**src/rtl/seq_addsub.sv**
```systemverilog
// rtl/seq_addsub.sv - multi-cycle chunked two's-complement adder/subtractor with valid/ready handshake
// Optional signed saturation on overflow when SEQ_ADDSUB_SAT_EN is defined.
module seq_addsub #(
    parameter int WIDTH = 16,
    parameter int CHUNK = 4
) (
    input  logic             clk,
    input  logic             rst,
    input  logic             in_valid,
    output logic             in_ready,
    input  logic [WIDTH-1:0] a,
    input  logic [WIDTH-1:0] b,
    input  logic             sub,
    output logic             out_valid,
    input  logic             out_ready,
    output logic [WIDTH-1:0] sum,
    output logic             cout,
    output logic             ovf
);

    localparam int NCHUNK = WIDTH / CHUNK;
    localparam int IDXW   = (NCHUNK > 1) ? $clog2(NCHUNK) : 1;
    localparam int MSB    = WIDTH - 1;
    localparam logic [IDXW-1:0] LAST_IDX = IDXW'(NCHUNK - 1);

    typedef enum logic [1:0] {
        S_IDLE = 2'd0,
        S_RUN  = 2'd1,
        S_DONE = 2'd2
    } state_t;

    state_t           state_q, state_d;
    logic [WIDTH-1:0] a_q, a_d;
    logic [WIDTH-1:0] b_q, b_d;
    logic [WIDTH-1:0] sum_q, sum_d;
    logic             carry_q, carry_d;
    logic             cout_q, cout_d;
    logic             ovf_q, ovf_d;
    logic [IDXW-1:0]  idx_q, idx_d;

    logic             accept;
    logic             last_chunk;
    logic [CHUNK-1:0] a_chunk;
    logic [CHUNK-1:0] b_chunk;
    logic [CHUNK:0]   chunk_res;
    logic             ovf_now;

    assign accept     = in_valid && (state_q == S_IDLE);
    assign last_chunk = (idx_q == LAST_IDX);
    assign a_chunk    = a_q[idx_q*CHUNK +: CHUNK];
    assign b_chunk    = b_q[idx_q*CHUNK +: CHUNK];
    assign chunk_res  = {1'b0, a_chunk} + {1'b0, b_chunk} + {{CHUNK{1'b0}}, carry_q};

    // b_q already holds the effective (possibly inverted) operand, so its MSB is B'[MSB].
    assign ovf_now    = (a_q[MSB] == b_q[MSB]) && (chunk_res[CHUNK-1] != a_q[MSB]);

    always_ff @(posedge clk) begin
        if (rst) begin
            state_q <= S_IDLE;
        end else begin
            state_q <= state_d;
        end
    end

    always_comb begin
        state_d = state_q;
        case (state_q)
            S_IDLE:  if (accept)     state_d = S_RUN;
            S_RUN:   if (last_chunk) state_d = S_DONE;
            S_DONE:  if (out_ready)  state_d = S_IDLE;
            default:                 state_d = S_IDLE;
        endcase
    end

    always_comb begin
        in_ready  = (state_q == S_IDLE);
        out_valid = (state_q == S_DONE);
    end

    always_comb begin
        a_d     = a_q;
        b_d     = b_q;
        sum_d   = sum_q;
        carry_d = carry_q;
        cout_d  = cout_q;
        ovf_d   = ovf_q;
        idx_d   = idx_q;
        if (accept) begin
            a_d     = a;
            b_d     = b ^ {WIDTH{sub}};
            carry_d = sub;
            idx_d   = '0;
        end else if (state_q == S_RUN) begin
            sum_d[idx_q*CHUNK +: CHUNK] = chunk_res[CHUNK-1:0];
            carry_d = chunk_res[CHUNK];
            idx_d   = idx_q + 1'b1;
            if (last_chunk) begin
                idx_d  = '0;
                cout_d = chunk_res[CHUNK];
                ovf_d  = ovf_now;
`ifdef SEQ_ADDSUB_SAT_EN
                if (ovf_now) begin
                    sum_d = a_q[MSB] ? {1'b1, {(WIDTH-1){1'b0}}}
                                     : {1'b0, {(WIDTH-1){1'b1}}};
                end
`endif
            end
        end
    end

    always_ff @(posedge clk) begin
        if (rst) begin
            a_q     <= '0;
            b_q     <= '0;
            sum_q   <= '0;
            carry_q <= 1'b0;
            cout_q  <= 1'b0;
            ovf_q   <= 1'b0;
            idx_q   <= '0;
        end else begin
            a_q     <= a_d;
            b_q     <= b_d;
            sum_q   <= sum_d;
            carry_q <= carry_d;
            cout_q  <= cout_d;
            ovf_q   <= ovf_d;
            idx_q   <= idx_d;
        end
    end

    assign sum  = sum_q;
    assign cout = cout_q;
    assign ovf  = ovf_q;

endmodule

```
**config.mk**
```make
export PLATFORM = asap7
export DESIGN_NAME = seq_addsub
export DESIGN_NICKNAME = d
export VERILOG_FILES = /design/src/rtl/seq_addsub.sv
export SDC_FILE = /design/constraint.sdc
export NUM_CORES = 1
export LEC_CHECK = 0
export BUFFER_PORTS_ARGS = -buffer_cell BUFx2_ASAP7_75t_R
export CORE_MARGIN = 1.5
export CORE_UTILIZATION = 55
export CORNER = WC
export DETAILED_ROUTE_END_ITERATION = 8
export PLACE_DENSITY_LB_ADDON = 0.05
export SYNTH_ARGS = -nofsm -noshare
export SYNTH_HDL_FRONTEND = slang
export SYNTH_SLANG_ARGS = --single-unit
```
**constraint.sdc**
```tcl
# times in ps, capacitances in fF
create_clock -name clk -period 659 [get_ports clk]
set_clock_uncertainty 5 [all_clocks]
set_input_delay 131.8 -clock clk [delete_from_list [all_inputs] [get_ports clk]]
set_output_delay 131.8 -clock clk [all_outputs]
set_load 1 [all_outputs]
```
==> After elaboration in Yosys (flattened, before gate mapping) <==
Index checks and enable logic that the tools add are counted.
{ "word_totals": {"mem_count": 0, "output_inout_bits": 20, "latchBits": 0, "romBits": 0, "ff_bits": 55, "in_bits": 37, "ramBits": 0} }
{ "classes": {"div": 0, "shifts": 4, "n_addsub": 4, "n_mul": 0, "reduce_logical": 8, "n_eq_ne": 8, "muxes": 8, "n_lt_le_gt_ge": 0, "bitwise_logic": 2} }
{ "ops": {"columns": ["op", "n"], "rows": [
  ["negator 4 -> 34 bit", 1],
  ["variable shift 4 x 34 -> 16 bit, first input constant", 1],
  ["variable part select 4 x 34 -> 16 bit", 1],
  ["variable part select 16 x 5 -> 4 bit", 2],
  ["bitwise mux 16 bit", 1],
  ["bitwise XOR 16 bit", 1],
  ["two-way mux 2 bit", 4],
  ["case mux 2 bit (3 select lines)", 1],
  ["AND reduction 3 bit", 2],
  ["adder 4 x 4 -> 5 bit", 1],
  ["adder 5 x 1 -> 5 bit", 1],
  ["equality test 2 bit, second input constant", 2],
  ["inequality test 2 x 1 -> 1 bit, second input constant", 2],
  ["adder 2 x 1 -> 2 bit, second input constant", 1],
  ["equality test 2 x 1 -> 1 bit, second input constant", 1],
  ["logical AND 1 bit", 2],
  ["logical NOT 2 bit", 1],
  ["two-way mux 1 bit", 2],
  ["inequality test 2 bit, second input constant", 1],
  ["AND reduction 2 bit", 1],
  ["nonzero test 2 bit", 1],
  ["OR reduction 2 bit", 1],
  ["equality test 1 bit", 1],
  ["inequality test 1 bit", 1],
  ["NOT 1 bit", 1]
]} }

==> Logic depth before layout (Yosys ltp) <==
Gate-level depths: netlist (run 1).
{ "logic_depth": {"word_depth": 5, "ltp_mapped": 13, "ltp_nobuf": 11} }

==> Worst setup path after synthesis (run 1) <==
No wires, ideal clock.
{ "synth_timing": {"kind": "register to register", "startpoint": "reg idx_q[0]", "endpoint": "reg cout_q (netlist: cout)", "setup_slack_ps": 35.2, "period_less_slack_ps": 623.8, "stages_incl_launch_ff": 13, "setup_time_ps": 27.6, "n_path_buf": 3, "arrival_ps": 591.3, "cell_sequence": "DFFHQNx1 BUFx6f BUFx2 AND2x2 AO21x1 OA21x2 FAx1 FAx1 MAJx2 MAJx2 NAND2x1 OA211x2 BUFx2"} }
{ "synth_via": {"elab_chain_cells": 3} }
{ "synth_rtl": {"columns": ["element", "line_no", "text"], "rows": [
  ["start: declaration", "39", "logic [IDXW-1:0] idx_q, idx_d;"],
  ["start signal: assignment", "127", "idx_q <= idx_d;"],
  ["variable part select 16 x 5 -> 4 bit (on tied branches)", "50, 51", null],
  ["adder 4 x 4 -> 5 bit", "52", "assign chunk_res = {1'b0, a_chunk} + {1'b0, b_chunk} + {{CHUNK{1'b0}}, carry_q};"],
  ["adder 5 x 1 -> 5 bit", "52", null],
  ["end signal: assignment", "125", "cout_q <= cout_d;"],
  ["end: declaration", "37", "logic cout_q, cout_d;"]
]} }
Parallel ways exist; a longest one is shown, timed or not.
A chain may end at the register's enable or synchronous reset.

==> Final worst setup path (run 1) <==
{ "layout_timing": {"startpoint": "reg idx_q[0]", "endpoint": "reg ovf_q (netlist: ovf)"} }
{ "layout_via": {"elab_chain_cells": 5} }
{ "layout_rtl": {"columns": ["element", "line_no", "text"], "rows": [
  ["variable part select 16 x 5 -> 4 bit (on tied branches)", "50, 51", null],
  ["adder 4 x 4 -> 5 bit", "52", null],
  ["adder 5 x 1 -> 5 bit", "52", null],
  ["inequality test 1 bit", "55", "assign ovf_now = (a_q[MSB] == b_q[MSB]) && (chunk_res[CHUNK-1] != a_q[MSB]);"],
  ["logical AND 1 bit", "55", null],
  ["end signal: assignment", "126", "ovf_q <= ovf_d;"],
  ["end: declaration", "38", "logic ovf_q, ovf_d;"]
]} }
Parallel ways exist; a longest one is shown, timed or not.

==> impl_metrics.json, run 1 <==
{
  "status": "finished, final reports clean",
  "clk_latency_ps": 87,
  "rows": 32,
  "hold_path_class": "in -> reg",
  "clock_power_share_pct": 20.5,
  "worst_ep_required_time_ps": 720,
  "maxSlewHeadroom_pct": 30.9,
  "place_worst_setup_slack_ps": 66.3,
  "nFillCells": 426,
  "fin_crit_sh_pct": 92.1,
  "setup_tns_ps": 0,
  "finalWorstSetupSlack_ps": 51.8,
  "ctsResizeCount": 0,
  "synth_top_area_cell": "DFFHQNx1",
  "gr-total-overflow": 0,
  "dp_hpwl_um": 555,
  "final_cells": 403,
  "route.detailed.drc": 0,
  "core_area_um2": 75.6,
  "synth_seq_area_share_pct": 38.0,
  "min_period_ps": 607,
  "worstRegToRegCells": 11,
  "slowest_delay_ps": 136,
  "synth_cell_types": 32,
  "cts_tree": "done",
  "endpoint_kind": "flop",
  "cts_max_level": 2,
  "path_class": "reg -> reg",
  "vias_per_cell": 6.49,
  "synth.area.top_cells": "DFFHQNx1 38%, AO22x1 6.5%, OA211x2 6.4%",
  "hp-start": "rst",
  "powerDensity_nw_per_um2": 3660,
  "cap_viol_max_count": 0,
  "hold_buffers": 0,
  "port_buffers": 56,
  "netlist_area_um2": 42.2,
  "setup_viol": 0,
  "path_cells": "BUFx3 -> NAND2x1 -> OA211x2 -> NOR2x1 -> FAx1 -> INVx1 -> AO21x1 -> AND4x1 -> OA22x2 -> AND3x1 -> OA31x2",
  "final_max_slew_viol_count": 0,
  "hold_viol": 0,
  "cts_made_buffers": 5,
  "timing.rr.end": "ovf$_SDFFE_PP0P_",
  "slowest_stage": "DFFHQNx1",
  "drtIter0Drc": 61,
  "syn_area_per_cell_um2": 0.138,
  "dp.cells": 395,
  "layout-drive-gt1-share_pct": 44.2,
  "postCtsSetupBuffers": 0,
  "ys.flop_type": "DFFHQNx1",
  "cts-root-buf": "BUFx2",
  "synth_top_area_share_pct": 38.0,
  "clock_sinks": 55,
  "p_seq_share_pct": 52.8,
  "gp_congestion": 0.553,
  "crit_arrival_ps": 668,
  "clock_path_buffers": 2,
  "synthToLayoutAreaGrowth_pct": 9.50,
  "fmax_ghz": 1.65,
  "synthCells": 307,
  "vdd_drop_max_uv": 1010,
  "power.leakage_nw": 536,
  "dieArea_um2": 138,
  "netSwitchingPower_mw": 0.0489,
  "grt_usage_pct": 6.39,
  "intPower_mw": 0.120,
  "wl_per_cell_um": 1.78,
  "grt_pass1_wl_um": 1150,
  "power_frac_comb_pct": 26.7,
  "nNetsFinal": 377,
  "vias": 2614,
  "die_w_um": 11.8,
  "grt_start_max_net_pins": 23,
  "worstPathMaxFanout": 9,
  "worst_slew_pin_slew_ps": 221,
  "routed_wl_um": 716,
  "syn_nets": 346,
  "critPathLaunchType": "flop",
  "pin_count": 57,
  "initial_core_util_pct": 55.9,
  "switching_share_pct": 28.9,
  "grt_pass1_vias": 2448,
  "synth_seq_cells": 55,
  "antenna_left": 0,
  "first_pass_iters": 2,
  "r2r_slack_ps": 52,
  "async_flop_share_pct": 0,
  "n_antenna_cell": 0,
  "hold_path_depth": 2,
  "clkTransAtPathRegs_ps": 73,
  "rsz0062_at_grt": "false",
  "die_h_um": 11.8,
  "min_to": "state_q[1]$_SDFFE_PP0P_",
  "r2r_start": "idx_q[0]$_SDFFE_PP0P_",
  "ys_warn_count": 1
}
[synth_stat cells, drive strengths merged, types with 2 or more instances]
library cell	count
DFFHQN	55
INV	45
BUF	37
NAND2	30
OA211	23
AO22	21
AND2	18
XNOR2	16
OAI22	14
AO211	11
AO21	5
OR3	5
NOR2	4
AND3	3
OA21	3
XOR2	3
AND4	2
FA	2
MAJ	2
[cells in the final DEF (no fill, tap or decap), drive strengths merged, types with 2 or more instances in the layout]
master	instances
FA	2
INV	45
BUF	69
AND3	3
MAJ	2
AO211	11
XNOR2	16
DFFHQN	55
OA21	3
AO22	21
AO21	5
XOR2	3
OAI22	14
AND4	2
NAND2	30
OR3	5
AND2	18
NOR2	4
OA211	23
[logic make-up after synthesis]
family          Yosys count  share of synthesized area, %
buf+inv                  82                          11.8
xor+xnor                 19                          7.22
flops                    55                          38.0
simple gates             64                          13.5
compound gates           83                          27.9
fa+ha+maj                 4                          1.59
[worst max-delay path by stage]
stage	from	to	slack [ps]	depth (start not counted)
2_1_floorplan	idx_q[0]$_SDFFE_PP0P_	cout$_SDFFE_PP0P_	35	12
3_3_place_gp	idx_q[0]$_SDFFE_PP0P_	ovf$_SDFFE_PP0P_	74	11
3_5_place_dp	idx_q[0]$_SDFFE_PP0P_	ovf$_SDFFE_PP0P_	66	11
4_1_cts	idx_q[0]$_SDFFE_PP0P_	ovf$_SDFFE_PP0P_	54	11
5_1_grt	idx_q[0]$_SDFFE_PP0P_	ovf$_SDFFE_PP0P_	30	11
6_report	idx_q[0]$_SDFFE_PP0P_	ovf$_SDFFE_PP0P_	52	11
[layout make-up]
| type | count | area (um2) | area share [%] |
|---|---|---|---|
| multi-input combinational | 170 | 21.2 | 45.8 |
| sequential | 55 | 16.0 | 34.7 |
| timing repair buffer | 61 | 4.46 | 9.65 |
| inverter | 45 | 2.01 | 4.35 |
| tap | 64 | 1.87 | 4.04 |
| clock buffer | 8 | 0.671 | 1.45 |
[sequential cells by signal (all words and copies together) (netlist names)]
signal / cells
b_q: 16
sum: 16
state_q: 2
cout: 1
idx_q: 2
a_q: 16
carry_q: 1
ovf: 1
[metal layers]
| metal | wire [um] | share of wire [%] | vias up | GRT usage (%) |
|---|---|---|---|---|
| M7 | 0 | 0 | - | 0 |
| M6 | 0 | 0 | 0 | 0 |
| M5 | 36 | 5.0 | 0 | 2.52 |
| M4 | 52 | 7.3 | 29 | 2.47 |
| M3 | 326 | 46 | 117 | 12.2 |
| M2 | 301 | 42 | 1398 | 14.1 |
| M1 | - | - | 1070 | - |
[worst max-delay path, delay by kind of cell, from the launching register on]
kind | cells | cell delay, ps
AOI/OAI and AO/OA | 4 | 172
adders and majority gates | 1 | 45
buffers and inverters | 2 | 96
DFF | 1 | 136
and+or+nand+nor | 4 | 131
[power by group through the flow]
stage	logic, mW	clock network (mW)	registers, mW
4_1_cts	0.0455	0.0350	0.0894
2_1_floorplan	0.0396	0	0.0918
5_1_grt	0.0478	0.0372	0.0898
3_5_place_dp	0.0453	0	0.0926
3_3_place_gp	0.0450	0	0.0927
6_report	0.0453	0.0346	0.0894
[stage by stage]
stage | cell area (um2) | total power [mW] | hold WS [ps] | util (%)
floorplan | 42.2 | 0.131 | 67.4 | -
global placement | 45.6 | 0.138 | 70.1 | 60.3
detailed placement | 45.6 | 0.138 | 72.7 | 60.3
CTS | 46.2 | 0.170 | 43.2 | 61.2
global route | 46.2 | 0.175 | 38.6 | 61.2
finish | 46.2 | 0.169 | 44.6 | 61.2
(Power assumes the default switching activity.)
==> inputs of run 2 (changes only) <==
- ABC_AREA: not set -> 1
==> run 2 against run 1 <==
Compared with the run above: cell area decreased by 1.3%; first-iteration DRC count increased by 8.2%; sequential power decreased by 0.8%; critical path depth decreased by 3; setup slack improved by 13 ps; cell count increased by 3.0%; power decreased by 7.5%.
==> impl_metrics.json, run 2 <==
{
  "cap_viol_max_count": 0,
  "port_buffers": 56,
  "setup_tns_ps": 0,
  "netlist_area_um2": 39.7,
  "ys_warn_count": 1,
  "grt_pass1_vias": 2595,
  "ys.flop_type": "DFFHQNx1",
  "synth_cell_types": 26,
  "path_class": "reg -> reg",
  "final_max_slew_viol_count": 0,
  "die_h_um": 11.5,
  "synth.area.top_cells": "DFFHQNx1 40%, AO22x1 8.6%, INVx1 6.1%",
  "layout-drive-gt1-share_pct": 34.0,
  "initial_core_util_pct": 55.9,
  "rows": 31,
  "worst_ep_required_time_ps": 722,
  "route.detailed.drc": 0,
  "power.leakage_nw": 537,
  "wl_per_cell_um": 1.73,
  "endpoint_kind": "flop",
  "grt_pass1_wl_um": 1190,
  "die_w_um": 11.5,
  "pin_count": 57,
  "crit_arrival_ps": 657,
  "finalWorstSetupSlack_ps": 64.8,
  "slowest_delay_ps": 150,
  "synthToLayoutAreaGrowth_pct": 14.9,
  "hold_viol": 0,
  "hold_buffers": 0,
  "clock_sinks": 55,
  "nNetsFinal": 391,
  "first_pass_iters": 3,
  "gp_congestion": 0.529,
  "grt_usage_pct": 6.81,
  "critPathLaunchType": "flop",
  "critical_path.most_common_cell": "FAx1",
  "synthCells": 292,
  "final_common_cell": "BUFx2",
  "place_worst_setup_slack_ps": 78.5,
  "fmax_ghz": 1.68,
  "dp_hpwl_um": 587,
  "layout_common_cells": "69 x BUFx2, 55 x INVx1, 55 x DFFHQNx1",
  "drtIter0Drc": 66,
  "syn_nets": 331,
  "antenna_left": 0,
  "vias": 2576,
  "grt_start_max_net_pins": 27,
  "n_antenna_cell": 0,
  "routed_wl_um": 720,
  "hold_path_class": "in -> reg",
  "vias_per_cell": 6.21,
  "path_cells": "INVx4 -> NOR2x2 -> AO22x1 -> AOI221x1 -> FAx1 -> FAx1 -> AO21x1 -> AOI21x1",
  "min_period_ps": 594,
  "setup_viol": 0,
  "status": "finished, final reports clean",
  "worstPathMaxFanout": 8,
  "clk_latency_ps": 88,
  "syn_area_per_cell_um2": 0.136,
  "cts_max_level": 2,
  "synth_seq_cells": 55,
  "dieArea_um2": 132,
  "postCtsSetupBuffers": 0,
  "core_area_um2": 71.0,
  "rsz0062_at_grt": "false",
  "powerDensity_nw_per_um2": 3430,
  "synth_seq_area_share_pct": 40.4,
  "fin_crit_sh_pct": 90.2,
  "ctsResizeCount": 0,
  "async_flop_share_pct": 0,
  "synth_top_area_share_pct": 40.4,
  "slowest_stage": "DFFHQNx1",
  "clkTransAtPathRegs_ps": 74,
  "cts-root-buf": "BUFx2",
  "gr-total-overflow": 0,
  "cts_tree": "done",
  "cts_made_buffers": 5,
  "maxSlewHeadroom_pct": 42.6,
  "synth_common_cells": "55 x DFFHQNx1, 55 x INVx1, 26 x AO22x1",
  "clock_path_buffers": 2,
  "worst_slew_pin_slew_ps": 184,
  "vdd_drop_max_uv": 922,
  "holdWs_ps": 54.7,
  "synth_top_area_cell": "DFFHQNx1"
}
-- run 2: cells by family after synthesis --
group                    Yosys count  share of synthesized area, %
AO/OA/AOI/OAI                     95                          28.6
XOR/XNOR                          19                          7.71
adder cells (fa/ha/maj)            2                          1.03
buffers and inverters             67                          9.14
flip-flops                        55                          40.4
AND/OR/NAND/NOR                   54                          13.1
-- run 2: worst paths after layout --
kind                                             from                  end  slack [ps]  cells after the start
worst max-delay path            idx_q[0]$_SDFFE_PP0P_  sum[9]$_SDFFE_PP0P_          65                      8
worst min-delay path                             a[2]  a_q[2]$_SDFFE_PP0P_          55                      2
worst max register to register  idx_q[0]$_SDFFE_PP0P_  sum[9]$_SDFFE_PP0P_          65                      8
worst min register to register    sum[9]$_SDFFE_PP0P_  sum[9]$_SDFFE_PP0P_          71                      1
-- run 2: cell type report --
cell class | instances | area, um2
Clock buffer | 6 | 0.437
Clock inverter | 2 | 0.146
Multi-Input combinational cell | 170 | 20.0
Timing Repair Buffer | 63 | 4.59
Sequential cell | 55 | 16.0
Inverter | 57 | 2.57
Fill cell | 409 | 25.3
Tap cell | 62 | 1.81
-- run 2: worst max-delay path, delay by kind of cell, from the launching register on --
family	cells	cell delay [ps]
AO/OA/AOI/OAI	4	151
adder cells (fa/ha/maj)	2	210
buffers and inverters	1	28
flip-flops	1	150
AND/OR/NAND/NOR	1	28
-- run 2: power by group --
part           internal, mW  total, mW  switching (mW)
sequential           0.0850     0.0887         0.00360
clock               0.00842     0.0319          0.0235
combinational        0.0164     0.0359          0.0191
total                 0.110      0.157          0.0462
-- run 2: layer usage --
layer | track usage (%) | wire length (um) | vias up
M7 | 0 | 0 | -
M6 | 0 | 0 | 0
M5 | 2.48 | 36 | 0
M4 | 2.67 | 67 | 33
M3 | 12.8 | 323 | 113
M2 | 15.5 | 292 | 1364
M1 | - | - | 1066
-- run 2: metrics by stage --
stage	power, mW	cell area (um2)	cells	util (%)
floorplan	0.120	39.7	292	-
global placement	0.128	45.0	407	63.5
detailed placement	0.128	45.0	407	63.5
CTS	0.157	45.6	415	64.3
global route	0.162	45.6	415	64.3
finish	0.157	45.6	415	64.3
==> inputs of run 3 (changes only) <==
- CORE_ASPECT_RATIO: not set -> 0.7
==> run 3 against run 2 <==
Compared with the run above: first-iteration DRC count down 33%; setup slack lost 2.5 ps; combinational power barely moved; sequential power about the same; cell count decreased by 3.4%; die area grew 0.61%.
==> impl_metrics.json, run 3 (synthesized netlist as in run 2, its figures left out) <==
{
  "clock_path_buffers": 2,
  "fin_crit_sh_pct": 90.6,
  "worst_ep_required_time_ps": 720,
  "clock_power_share_pct": 21.5,
  "maxSlewHeadroom_pct": 45.7,
  "nNetsFinal": 389,
  "die_h_um": 10.1,
  "clock_sinks": 55,
  "layout_common_cells": "67 x BUFx2, 55 x INVx1, 55 x DFFHQNx1",
  "dieArea_um2": 133,
  "rsz0062_at_grt": "false",
  "hold_buffers": 0,
  "cts-root-buf": "BUFx2",
  "hold_viol": 0,
  "critPathLaunchType": "flop",
  "power_frac_comb_pct": 22.6,
  "n_antenna_cell": 0,
  "worstPathMaxFanout": 6,
  "rows": 25,
  "final_common_cell": "BUFx2",
  "die_w_um": 13.2,
  "vias_per_cell": 6.51,
  "route.detailed.drc": 0,
  "dr_wl_m4_um": 63,
  "m3_length_um": 290,
  "pin_count": 57,
  "post-route-util_pct": 66.3,
  "status": "finished, final reports clean",
  "first_pass_iters": 3,
  "worst_slew_pin_slew_ps": 174,
  "initial_core_util_pct": 58.2,
  "cts_made_buffers": 5,
  "port_buffers": 56,
  "intPower_mw": 0.112,
  "seq_area_um2": 16.0,
  "final_max_slew_viol_count": 0,
  "postCtsSetupBuffers": 0,
  "clkTransAtPathRegs_ps": 77,
  "endpoint_kind": "flop",
  "vdd_drop_max_uv": 1210,
  "grt_start_max_net_pins": 27,
  "power.leakage_nw": 535,
  "crit_arrival_ps": 658,
  "vias": 2612,
  "cts_tree": "done",
  "p_seq_share_pct": 56.0,
  "synthToLayoutAreaGrowth_pct": 13.8,
  "ctsResizeCount": 0,
  "path_class": "reg -> reg",
  "gr-total-overflow": 0,
  "core_area_um2": 68.2,
  "wl_m2_um": 345,
  "grt_pass1_vias": 2422,
  "setup_viol": 0,
  "antenna_left": 0,
  "grt_usage_pct": 6.87,
  "routed_wl_um": 724,
  "wl_per_cell_um": 1.81,
  "routed.top_layer": "M5",
  "grt_pass1_wl_um": 1200,
  "nFillCells": 387,
  "gp_congestion": 0.546,
  "drtIter0Drc": 44,
  "cts_max_level": 2,
  "min_period_ps": 597,
  "dp_hpwl_um": 582,
  "fmax_ghz": 1.68,
  "cap_viol_max_count": 0,
  "netSwitchingPower_mw": 0.0462,
  "clk_latency_ps": 90,
  "switching_share_pct": 29.2,
  "hold_path_class": "in -> reg",
  "layout-drive-gt1-share_pct": 33.6,
  "setup_tns_ps": 0,
  "powerDensity_nw_per_um2": 3500,
  "holdWs_ps": 52.6,
  "multi_input_area_um2": 20.0
}
==> run 3: final timing paths <==
check / from / slack [ps] / end / cells past startpoint
max: idx_q[1]$_SDFFE_PP0P_ / 62 / sum[1]$_SDFFE_PP0P_ / 7
min: a[10] / 53 / a_q[10]$_SDFFE_PP0P_ / 2
max reg2reg: idx_q[1]$_SDFFE_PP0P_ / 62 / sum[1]$_SDFFE_PP0P_ / 7
min reg2reg: b_q[6]$_SDFFE_PP0P_ / 72 / b_q[6]$_SDFFE_PP0P_ / 1
==> run 3: layout make-up <==
| cell class | instances | share of cell area (%) |
|---|---|---|
| sequential | 55 | 35.5 |
| clock inverter | 1 | 0.226 |
| inverter | 57 | 5.68 |
| timing repair buffer | 61 | 9.84 |
| tap | 50 | 3.23 |
| multi-input combinational | 170 | 44.3 |
| clock buffer | 7 | 1.23 |
==> run 3: per-layer routing <==
metal | vias to the layer above | GRT usage [%]
M4 | 32 | 2.54
M3 | 142 | 11.0
M7 | - | 0
M5 | 0 | 1.94
M2 | 1376 | 18.1
M1 | 1062 | -
M6 | 0 | 0
==> run 3: power groups by stage <==
stage / Sequential [mW] / Clock (mW) / Combinational, mW
finish: 0.0887 / 0.0340 / 0.0357
global route: 0.0891 / 0.0367 / 0.0377
CTS: 0.0887 / 0.0346 / 0.0359
detailed placement: 0.0918 / 0 / 0.0358
global placement: 0.0918 / 0 / 0.0356
floorplan: 0.0913 / 0 / 0.0292
==> run 3: worst max-delay path, stage by stage (launching register included) <==
cell and delay (ps):
DFFHQNx1 146, INVx3 49, NOR2x1 45, AOI221x1 44, FAx1 64, FAx1 144, AO21x1 57, AOI21x1 20
==> run 3: stage by stage <==
stage / setup WS, ps / area (um2) / instances / power (mW)
2_1_floorplan: 110 / 39.7 / 292 / 0.120
3_3_place_gp: 88.3 / 44.5 / 393 / 0.127
3_5_place_dp: 76.7 / 44.5 / 393 / 0.128
4_1_cts: 60.0 / 45.2 / 401 / 0.159
5_1_grt: 20.2 / 45.2 / 401 / 0.163
6_report: 62.3 / 45.2 / 401 / 0.158
